==> config.mk <==
export PLATFORM = asap7
export DESIGN_NAME = ps2_receiver
export DESIGN_NICKNAME = d
export VERILOG_FILES = /design/src/rtl/ps2_receiver.sv
export SDC_FILE = /design/constraint.sdc
export NUM_CORES = 1
export LEC_CHECK = 0
export BUFFER_PORTS_ARGS = -buffer_cell BUFx4_ASAP7_75t_R
export CORE_MARGIN = 1
export CORE_UTILIZATION = 55
export CORNER = BC
export CTS_BUF_LIST = BUFx2_ASAP7_75t_R
export CTS_CLUSTER_DIAMETER = 10
export CTS_CLUSTER_SIZE = 30
export DETAILED_ROUTE_END_ITERATION = 10
export GPL_ROUTABILITY_DRIVEN = 0
export PLACE_DENSITY = 0.75
export RECOVER_POWER = 50
export SLEW_MARGIN = 20
export SYNTH_ARGS = -nofsm -noshare
export SYNTH_HDL_FRONTEND = slang
export SYNTH_SLANG_ARGS = --single-unit
==> constraint.sdc <==
# times in ps, capacitances in fF
create_clock -name clock -period 190 [get_ports clock]
set_input_delay 38 -clock clock [delete_from_list [all_inputs] [get_ports clock]]
set_output_delay 38 -clock clock [all_outputs]
set_load 5 [all_outputs]
==> src/rtl/ps2_receiver.sv <==
// PS/2 keyboard receive front-end: synchronizes and filters the PS/2 lines, deframes
// 11-bit frames, folds E0/F0 prefixes into flags and strobes one scancode per key event.
module ps2_receiver #(
    parameter int FILTER_LENGTH  = 4,
    parameter int TIMEOUT_CYCLES = 12563
) (
    input  logic       clock,
    input  logic       reset,
    input  logic       ps2_clock,
    input  logic       ps2_data,
    output logic [7:0] scancode,
    output logic       scancode_start,
    output logic       released,
    output logic       extended,
    output logic       error,
    output logic       busy
);

    localparam int FW = (FILTER_LENGTH > 1) ? $clog2(FILTER_LENGTH) : 1;
    localparam int TW = $clog2(TIMEOUT_CYCLES + 1);
    localparam logic [FW-1:0] FILTER_MAX  = FW'(FILTER_LENGTH - 1);
    localparam logic [TW-1:0] TIMEOUT_MAX = TW'(TIMEOUT_CYCLES - 1);

    typedef enum logic {IDLE, RECEIVE} state_t;

    state_t          state, state_next;
    logic [1:0]      clk_sync, data_sync;
    logic            filt_clk, filt_clk_prev;
    logic [FW-1:0]   filter_cnt;
    logic [3:0]      bit_cnt, bit_cnt_next;
    logic [TW-1:0]   timeout_cnt, timeout_cnt_next;
    logic [7:0]      shift_reg, shift_next;
    logic            parity_bit, parity_next;
    logic            ext_pending, ext_pending_next;
    logic            rel_pending, rel_pending_next;
    logic [7:0]      scancode_next;
    logic            released_next, extended_next, start_next, error_next;
    logic            sample, data_bit;

    // The filter counter restarts whenever the synchronized clock agrees with the
    // filtered one, so only an unbroken run of FILTER_LENGTH samples moves it.
    always_ff @(posedge clock or negedge reset) begin
        if (!reset) begin
            clk_sync      <= 2'b11;
            data_sync     <= 2'b11;
            filt_clk      <= 1'b1;
            filt_clk_prev <= 1'b1;
            filter_cnt    <= '0;
        end else begin
            clk_sync      <= {clk_sync[0], ps2_clock};
            data_sync     <= {data_sync[0], ps2_data};
            filt_clk_prev <= filt_clk;
            if (clk_sync[1] == filt_clk) begin
                filter_cnt <= '0;
            end else if (filter_cnt == FILTER_MAX) begin
                filt_clk   <= clk_sync[1];
                filter_cnt <= '0;
            end else begin
                filter_cnt <= filter_cnt + 1'b1;
            end
        end
    end

    assign sample   = filt_clk_prev & ~filt_clk;
    assign data_bit = data_sync[1];

    always_ff @(posedge clock or negedge reset) begin
        if (!reset) begin
            state          <= IDLE;
            bit_cnt        <= '0;
            timeout_cnt    <= '0;
            shift_reg      <= '0;
            parity_bit     <= 1'b0;
            ext_pending    <= 1'b0;
            rel_pending    <= 1'b0;
            scancode       <= '0;
            released       <= 1'b0;
            extended       <= 1'b0;
            scancode_start <= 1'b0;
            error          <= 1'b0;
        end else begin
            state          <= state_next;
            bit_cnt        <= bit_cnt_next;
            timeout_cnt    <= timeout_cnt_next;
            shift_reg      <= shift_next;
            parity_bit     <= parity_next;
            ext_pending    <= ext_pending_next;
            rel_pending    <= rel_pending_next;
            scancode       <= scancode_next;
            released       <= released_next;
            extended       <= extended_next;
            scancode_start <= start_next;
            error          <= error_next;
        end
    end

    always_comb begin
        state_next       = state;
        bit_cnt_next     = bit_cnt;
        timeout_cnt_next = timeout_cnt;
        shift_next       = shift_reg;
        parity_next      = parity_bit;
        ext_pending_next = ext_pending;
        rel_pending_next = rel_pending;
        scancode_next    = scancode;
        released_next    = released;
        extended_next    = extended;
        start_next       = 1'b0;
        error_next       = 1'b0;
        case (state)
            IDLE: begin
                if (sample) begin
                    if (!data_bit) begin
                        state_next       = RECEIVE;
                        bit_cnt_next     = '0;
                        timeout_cnt_next = '0;
                    end else begin
                        error_next       = 1'b1;
                        ext_pending_next = 1'b0;
                        rel_pending_next = 1'b0;
                    end
                end
            end
            RECEIVE: begin
                if (sample) begin
                    timeout_cnt_next = '0;
                    bit_cnt_next     = bit_cnt + 1'b1;
                    if (bit_cnt < 4'd8) begin
                        shift_next = {data_bit, shift_reg[7:1]};
                    end else if (bit_cnt == 4'd8) begin
                        parity_next = data_bit;
                    end else begin
                        state_next = IDLE;
                        // Odd parity over data+parity, and a high stop bit.
                        if ((^{shift_reg, parity_bit}) && data_bit) begin
                            if (shift_reg == 8'hE0) begin
                                ext_pending_next = 1'b1;
                            end else if (shift_reg == 8'hF0) begin
                                rel_pending_next = 1'b1;
                            end else begin
                                scancode_next    = shift_reg;
                                released_next    = rel_pending;
                                extended_next    = ext_pending;
                                start_next       = 1'b1;
                                ext_pending_next = 1'b0;
                                rel_pending_next = 1'b0;
                            end
                        end else begin
                            error_next       = 1'b1;
                            ext_pending_next = 1'b0;
                            rel_pending_next = 1'b0;
                        end
                    end
                end else if (timeout_cnt == TIMEOUT_MAX) begin
                    state_next       = IDLE;
                    error_next       = 1'b1;
                    ext_pending_next = 1'b0;
                    rel_pending_next = 1'b0;
                end else begin
                    timeout_cnt_next = timeout_cnt + 1'b1;
                end
            end
            default: state_next = IDLE;
        endcase
    end

    assign busy = (state == RECEIVE);

endmodule

# --- After elaboration in Yosys (flattened, before gate mapping) ---
# Cells that the tools add are included.
totals:
  ff_bits: 50
  latch_bits: 0
  ram_bits: 0
  mem_bits_ro: 0
  input_bits: 4
  output_inout_bits: 13
  memories: 0
op_classes:
  n_addsub: 3
  n_mul: 0
  div_mod_pow: 0
  order_cmp: 1
  n_eq_ne: 16
  n_shift: 0
  n_mux: 50
  bitwise: 8
  reduce_logical: 10
op_table:
  columns: ["cell", "count"]
  rows:
  - ["$mux 14", 4]
  - ["$mux 1", 35]
  - ["$pmux 14 s2", 1]
  - ["$eq 8x8->1 const B", 2]
  - ["$add 14x1->14 const B", 1]
  - ["$eq 14x14->1 const B", 1]
  - ["$mux 4", 3]
  - ["$reduce_and 6->1", 2]
  - ["$ne 3x3->1 const B", 3]
  - ["$reduce_and 3->1", 3]
  - ["$reduce_xor 9->1", 1]
  - ["$pmux 1 s2", 4]
  - ["$pmux 4 s2", 1]
  - ["$not 1->1", 7]
  - ["$reduce_and 7->1", 1]
  - ["$ne 2x2->1 const B", 3]
  - ["$ne 5x5->1 const B", 1]
  - ["$add 4x1->4 const B", 1]
  - ["$eq 4x4->1 const B", 1]
  - ["$lt 4x4->1 const B", 1]
  - ["$mux 2", 2]
  - ["$ne 4x4->1 const B", 1]
  - ["$reduce_and 4->1", 1]
  - ["$ne 3x1->1 const B", 1]
  - ["other kinds (7)", 7]

# --- Depth between registers and ports, before layout ---
# Gate-level depths: netlist of the first run.
logic_depth:
  word_depth: 8
  ltp_mapped: 7

# --- Worst setup path before layout of the first run ---
# Ideal clock, no wire load.
synth_timing:
  path_kind: "register to register"
  from: "register timeout_cnt[0]"
  to: "register timeout_cnt[10]"
  setup_time_ps: 14.6
  arrival_ps: 202.2
  slack_ps: -26.8
  path_stages_with_launch: 7
  synth_period_minus_slack_ps: 216.8
  cell_sequence: "DFFASRHQNx1 OR5x1 OR3x1 OR4x1 AO21x1 XOR2x2 AND2x4"
synth_between:
  elab_chain_cells: 4
synth_rtl:
  columns: ["item", "line_no", "rtl"]
  rows:
  - ["start: declaration", "31", "logic [TW-1:0] timeout_cnt, timeout_cnt_next;"]
  - ["start signal: assignment", "84", "timeout_cnt <= timeout_cnt_next;"]
  - ["$add 14x1->14", "160", "timeout_cnt_next = timeout_cnt + 1'b1;"]
  - ["$mux 14", "154", "end else if (timeout_cnt == TIMEOUT_MAX) begin"]
  - ["$mux 14", "125", "if (sample) begin"]
  - ["$pmux 14 s2", "110", "case (state)"]
# Parallel ways exist; a longest one is shown, timed or not. The select of a mux whose other input is x is not followed.
# A chain may end at the register's enable or synchronous reset.

# --- Worst setup path in the final report of the first run ---
# Ends and elaborated chain as after synthesis.

==> metrics.md, run 1 <==
| Metric | Value |
|---|---|
| Run status | finished, violations left |
| Violated checks | setup timing |
| Area leader, netlist | DFFASRHQNx1 |
| Port-buffer cells | 16 |
| CTS tree | built |
| Post-DP HPWL | 486 um |
| WHS Path Cells | 2 |
| Clock share of power | 0.079 |
| Endpoints failing hold | 0 |
| Fin area | 48.7 um2 |
| Share of cells above drive strength 1 | 0.350 |
| Critical path launch point type | register |
| DR WL/cell | 1.51 um |
| Yosys cell types | 35 |
| CP Class | reg -> reg |
| CP max stage delay | 51 ps |
| Clock Tree Root | BUFx2 |
| Worst EP required | 219 ps |
| CP Capture Type | register |
| Hold Crit Class | in -> reg |
| Combinational share of power | 0.632 |
| Post-synthesis sequential area ratio | 0.504 |
| Top cells by area, synth | DFFASRHQNx1 (50%), AOI21x1 (5.3%), INVx1 (3.5%) |
| Min-delay src | ps2_clock |
| LEAKAGE | 26.1 nW |
| Cell Pwr Density | 43900 mW/mm2 |
| Fin. max-slew vios | 0 |
| Fin crit period | 208 ps |
| Net Sw Power | 0.000892 W |
| Antenna Violating Nets Remaining | 0 |
| Delay-heaviest family, CP | simple AND/OR/NAND/NOR gates |
| Number of remaining DRC errors | 0 |
| Final worst slack | -18.1 ps |
| Endpoints failing setup | 27 |
| Synth warn | 1 |
| Crit path arrival time | 237 ps |
| CTS clk-pin slew, worst paths | 33 ps |
| Placed Area | 46.4 um2 |
| Clock insertion delay at the later pin of the skew report | 42 ps |
| GR Overflow Total | 0 |
| Worst IR Drop VDD | 17.6 mV |
| Final net count | 369 |
| Max FFs per register | 14 |
| Fillers | 313 |
| Worst R2R Setup Slack | -18 ps |
| Core area | 66.5 um2 |
| Via count | 2602 |
| Mapped cell area | 37.6 um2 |
| #FFs+latches synth | 50 |
| First-pass GRT wire length | 1.08 mm |
| R2R Path End | timeout_cnt[10]$_DFFE_PN0P_ |
| Die W | 10.3 um |
| Sequential share of power | 0.289 |
| Via density | 6.11 |
| Sink Count | 50 |
| Largest net degree at the start of global routing | 37 |
| DRT Pass-1 Iters | 3 |
| CTS Buf Count | 5 |
| H-tree levels | 2 |
| Initial core utilization | 0.565 |
| Worst Tran Pin Value | 132 ps |
| Drt total wl | 644 um |
| Top cell type's share of synthesized area | 0.504 |
| Die area | 105 um2 |
| Rel. slew slack | 0.589 |
| Hold Slack | 7.80 ps |
| Max Cap Viol | 0 |
| GR Util All Layers | 0.0772 |
| Rows | 30 |
| Hold Path End | clk_sync[0]$_DFF_PN1_ |
| Syn avg cell area | 0.157 um2 |
| Area Overhead vs Synth | 29.4% |
| ANT cells | 0 |
| Final worst-path cycle share | 1.10 |
| Vias in the first global route | 2365 |
| Switching Fraction | 0.417 |
| Setup Total Neg Slack | -331 ps |
| Reg2Reg Depth | 6 |
| Slowest library cell on the worst path | DFFASRHQNx1 |
| Critical path buffer and inverter count | 0 |
| Die Ht | 10.3 um |
| Number of I/O pins | 17 |
| Pint | 0.00124 W |
| Unrepaired setup endpoints after global routing | true |
| Critical path fanouts, max | 3 |
| DR iter-0 viols | 36 |
| Pwr Total | 0.00214 W |
| Worst-path cell chain | OR5x1, OR3x1, OR4x1, AO21x1, XOR2x2, AND2x4 |
| Reg2reg start | timeout_cnt[0]$_DFFE_PN0P_ |
| Post-Syn Instances | 240 |
| Skew final | 4.42 ps |
| Highest Clock Rate | 4810 MHz |
| Clk buf depth | 2 |
through the flow:
stage	cells	utilization	worst slack (ps)
final	426	0.732	-18.1
after detailed placement	401	0.698	-15.8
after global placement	401	0.698	-13.0
after CTS	422	0.724	-16.7
after floorplan	289	-	-20.6
after global routing	426	0.732	-21.5
cell usage in the layout, fill, tap and decap left out, types with 2 or more instances in the layout:
cell and n:
AND2x2 5, DFFASRHQNx1 50, XNOR2x2 3, AND2x4 4, OR4x1 9, OA21x2 12
TIEHIx1 50, NAND2x1 15, AO21x1 8, BUFx2 9, OR3x1 4, BUFx6f 6
INVx1 30, OAI21x1 8, BUFx4 14, AND4x1 12, XNOR2x1 5, OR5x1 3
NOR2x1 6, AOI21x1 17, INVx2 3, AND3x1 13, OR2x2 3, OA211x2 2
XOR2x2 6, AO21x2 2, BUFx3 54
kinds of logic (layout without fill, tap and decap cells):
logic type	after synthesis	count (layout)	synth area share
and+or+nand+nor	78	78	0.202
AOI/OAI and AO/OA	55	55	0.164
DFF	50	50	0.504
buffers and inverters	41	118	0.0621
xor gates and xnor gates	15	15	0.0663
other	1	50	0.00116
area by class of cell:
| type | count | area [um2] | share of cell area |
|---|---|---|---|
| well taps | 60 | 1.75 | 0.0360 |
| multi-input cells | 148 | 16.4 | 0.337 |
| repair buffers | 79 | 7.44 | 0.153 |
| flip-flops and latches | 50 | 19.0 | 0.390 |
| clock buffers | 5 | 0.365 | 0.00749 |
| inverters | 31 | 1.37 | 0.0282 |
| clock inverters | 3 | 0.190 | 0.00390 |
| tie cells | 50 | 2.19 | 0.0450 |
cell usage after synthesis:
master / count
AND2x2: 6
AND2x4: 3
AND3x1: 13
AND4x1: 12
AO21x1: 10
AO221x1: 1
AO22x1: 1
AO32x1: 1
AOI211x1: 1
AOI21x1: 17
BUFx2: 6
BUFx3: 1
BUFx6f: 3
DFFASRHQNx1: 50
INVx1: 30
INVx2: 1
NAND2x1: 15
NAND3x1: 1
NOR2x1: 7
NOR3x1: 1
OA211x2: 2
OA21x2: 12
OA31x2: 1
OAI21x1: 8
OAI22x1: 1
OR2x2: 3
OR3x1: 4
OR3x4: 1
OR4x1: 9
OR5x1: 3
TIEHIx1: 1
XNOR2x1: 5
XNOR2x2: 3
XOR2x1: 1
XOR2x2: 6
per-layer routing:
metal  vias to the layer above  routed length [um]  track usage
M1                        1004                   -            -
M2                        1430                 240        0.187
M3                         158                 323        0.154
M4                          10                  68       0.0187
M5                           0                  11       0.0167
M6                           0                   0            0
M7                           -                   0            0
how the worst max path moves through the flow:
stage	endpoint	start	depth (start not counted)
2_1_floorplan	timeout_cnt[10]$_DFFE_PN0P_	timeout_cnt[0]$_DFFE_PN0P_	6
3_3_place_gp	timeout_cnt[10]$_DFFE_PN0P_	timeout_cnt[2]$_DFFE_PN0P_	6
3_5_place_dp	timeout_cnt[10]$_DFFE_PN0P_	timeout_cnt[0]$_DFFE_PN0P_	6
4_1_cts	timeout_cnt[10]$_DFFE_PN0P_	timeout_cnt[4]$_DFFE_PN0P_	6
5_1_grt	scancode[1]$_DFFE_PN0P_	shift_reg[5]$_DFFE_PN0P_	7
6_report	timeout_cnt[10]$_DFFE_PN0P_	timeout_cnt[0]$_DFFE_PN0P_	6
power by group through the flow:
stage | Sequential [W] | Combinational, W | Clock (W)
floorplan | 0.000657 | 0.000900 | 0
CTS | 0.000618 | 0.00132 | 0.000171
finish | 0.000617 | 0.00135 | 0.000169
detailed placement | 0.000633 | 0.00125 | 0
global placement | 0.000628 | 0.00124 | 0
global route | 0.000625 | 0.00140 | 0.000182
what timing repair did:
item / in CTS / in global routing
endpoints found under the hold margin: 2 / 0
hold buffers: 2 / 0
setup buffers: 11 / 3
gates cloned: 0 / 1
pin swaps: 8 / 13
endpoints found under the setup margin: 24 / 30
gates resized for setup: 1 / 7
No activity file was read; power rests on OpenSTA's default activity.
==> inputs of run 2 (changes only) <==
- clock period: 190 -> 188 ps (I/O delays scaled with it)
==> metrics.md, run 2 (synthesized netlist as in run 1, its figures left out) <==
| Metric | Value |
|---|---|
| Pwr Total | 0.00220 W (+3.2%) |
| Fin crit period | 209 ps (+0.485 ps) |
| Final net count | 371 (+0.54%) |
| Most common cell after layout, fill and taps aside | BUFx3 |
| CP Class | reg -> reg |
| Share of cells above drive strength 1 | 0.361 (+0.0117) |
| ANT cells | 0 (unchanged) |
| Clock insertion delay at the later pin of the skew report | 42 ps (about the same) |
| H-tree levels | 2 (unchanged) |
| Rows | 30 (unchanged) |
| Run status | finished, violations left |
| Placed insts | 406 (+1.2%) |
| Max Cap Viol | 0 (unchanged) |
| Final worst slack | -20.6 ps (-2.49 ps) |
| Antenna Violating Nets Remaining | 0 (unchanged) |
| Largest net degree at the start of global routing | 51 (+38%) |
| CTS tree | built |
| Number of remaining DRC errors | 0 (unchanged) |
| Worst setup startpoint | shift_reg[4]$_DFFE_PN0P_ |
| Max FFs per register | 14 (unchanged) |
| Highest Clock Rate | 4790 MHz (-0.23%) |
| Worst Tran Pin Value | 167 ps (+35.5 ps) |
| Final Util | 0.735 (+0.00307) |
| Via density | 6.05 (-0.89%) |
| DR iter-0 viols | 17 (-53%) |
| Worst EP required | 216 ps (-3 ps) |
| CP Capture Type | register |
| Die area | 105 um2 (unchanged) |
| DRT Pass-1 Iters | 3 (unchanged) |
| Clk buf depth | 2 (unchanged) |
| Port-buffer cells | 16 (unchanged) |
| CTS Buf Count | 5 (unchanged) |
| DR WL/cell | 1.50 um (-0.78%) |
| Violated checks | setup timing |
| Fin area | 48.9 um2 (+0.42%) |
| LEAKAGE | 26.4 nW (+1.4%) |
| Vias in the first global route | 2417 (+2.2%) |
| Reg2reg start | shift_reg[4]$_DFFE_PN0P_ |
| Pre-CTS WS | -18.3 ps (-2.43 ps) |
| Most frequent cells in the layout | BUFx3 (58), DFFASRHQNx1 (50), TIEHIx1 (50) |
| Min-delay src | ps2_data |
| Critical path fanouts, max | 11 (+8) |
| Endpoints failing setup | 29 (+7.4%) |
| Final worst-path cycle share | 1.11 (+0.0142) |
| Clock Tree Root | BUFx2 |
| CTS clk-pin slew, worst paths | 32 ps (about the same) |
| Hold Crit Class | in -> reg |
| Core area | 66.5 um2 (unchanged) |
| Die Ht | 10.3 um (unchanged) |
| Number of I/O pins | 17 (unchanged) |
| Via count | 2591 (-0.42%) |
| Rel. slew slack | 0.478 (-0.111) |
| Skew final | 4.62 ps (+0.195 ps) |
| GR Overflow Total | 0 (unchanged) |
| GR Util All Layers | 0.0774 (+0.000225) |
| Area Overhead vs Synth | 30.0% |
| Post-DP HPWL | 473 um (-2.8%) |
| Die W | 10.3 um (unchanged) |
| Worst IR Drop VDD | 15.3 mV (-13%) |
| Drt total wl | 642 um (-0.31%) |
| Initial core utilization | 0.565 (unchanged) |
| Sink Count | 50 (unchanged) |
| Fin. max-slew vios | 0 (unchanged) |
| Fillers | 350 (+12%) |
| Endpoints failing hold | 0 (unchanged) |
| Unrepaired setup endpoints after global routing | true |
| Non-filler cells, final | 428 (+0.47%) |
| Cell Pwr Density | 45100 mW/mm2 (+2.8%) |
| First-pass GRT wire length | 1.09 mm (+0.56%) |
| Placed Area | 46.9 um2 (+0.94%) |
| Crit path arrival time | 236 ps (about the same) |
| Critical path launch point type | register |
## run 2: metrics by stage
stage,hold WS (ps),setup TNS [ps]
after floorplan,11.8,-266
after global placement,31.3,-186
after detailed placement,31.5,-237
after CTS,6.71,-313
after global routing,3.69,-522
final,7.28,-355
## run 2: timing repair
item / 4_1_cts / 5_1_grt
pin swaps: 9 / 6
endpoints found under the setup margin: 27 / 29
setup buffers: 7 / 5
hold endpoints to repair: 2 / 0
cloned: 0 / 0
hold buffers: 2 / 0
resized for setup: 5 / 2
## run 2: critical path, cell delays in order, from the launching register on
cell,delay [ps]
DFFASRHQNx1,51
XNOR2x1,22
XNOR2x1,21
XNOR2x1,20
XOR2x2,23
OR4x1,27
BUFx6f,18
AOI21x1,11
## run 2: worst paths after layout
check,cells past startpoint,endpoint,slack (ps)
worst max-delay path,7,scancode[2]$_DFFE_PN0P_,-21
worst min-delay path,2,data_sync[0]$_DFF_PN1_,7
worst max register to register,7,scancode[2]$_DFFE_PN0P_,-21
worst min register to register,1,data_sync[1]$_DFF_PN1_,32
max in group asynchronous,1,data_sync[1]$_DFF_PN1_,96
min in group asynchronous,1,timeout_cnt[9]$_DFFE_PN0P_,25
## run 2: final cells by class
type / count / area, um2 / area share
clock buffers: 6 / 0.437 / 0.00895
clock inverters: 2 / 0.117 / 0.00239
inverters: 31 / 1.39 / 0.0283
multi-input cells: 148 / 16.5 / 0.337
flip-flops and latches: 50 / 19.0 / 0.388
well taps: 60 / 1.75 / 0.0358
tie cells: 50 / 2.19 / 0.0448
repair buffers: 81 / 7.55 / 0.155
## run 2: where the power goes
part / switching (W) / internal, W
Combinational: 0.000691 / 0.000727
Clock: 0.000123 / 0.0000468
Sequential: 0.0000936 / 0.000524
Total: 0.000907 / 0.00130
## run 2: routing by layer
metal  wire length (um)  vias to the layer above  track usage
M7                    0                        -            0
M6                    0                        0            0
M5                   12                        0       0.0202
M4                   51                       13       0.0210
M3                  338                      126        0.162
M2                  240                     1447        0.173
M1                    -                     1005            -
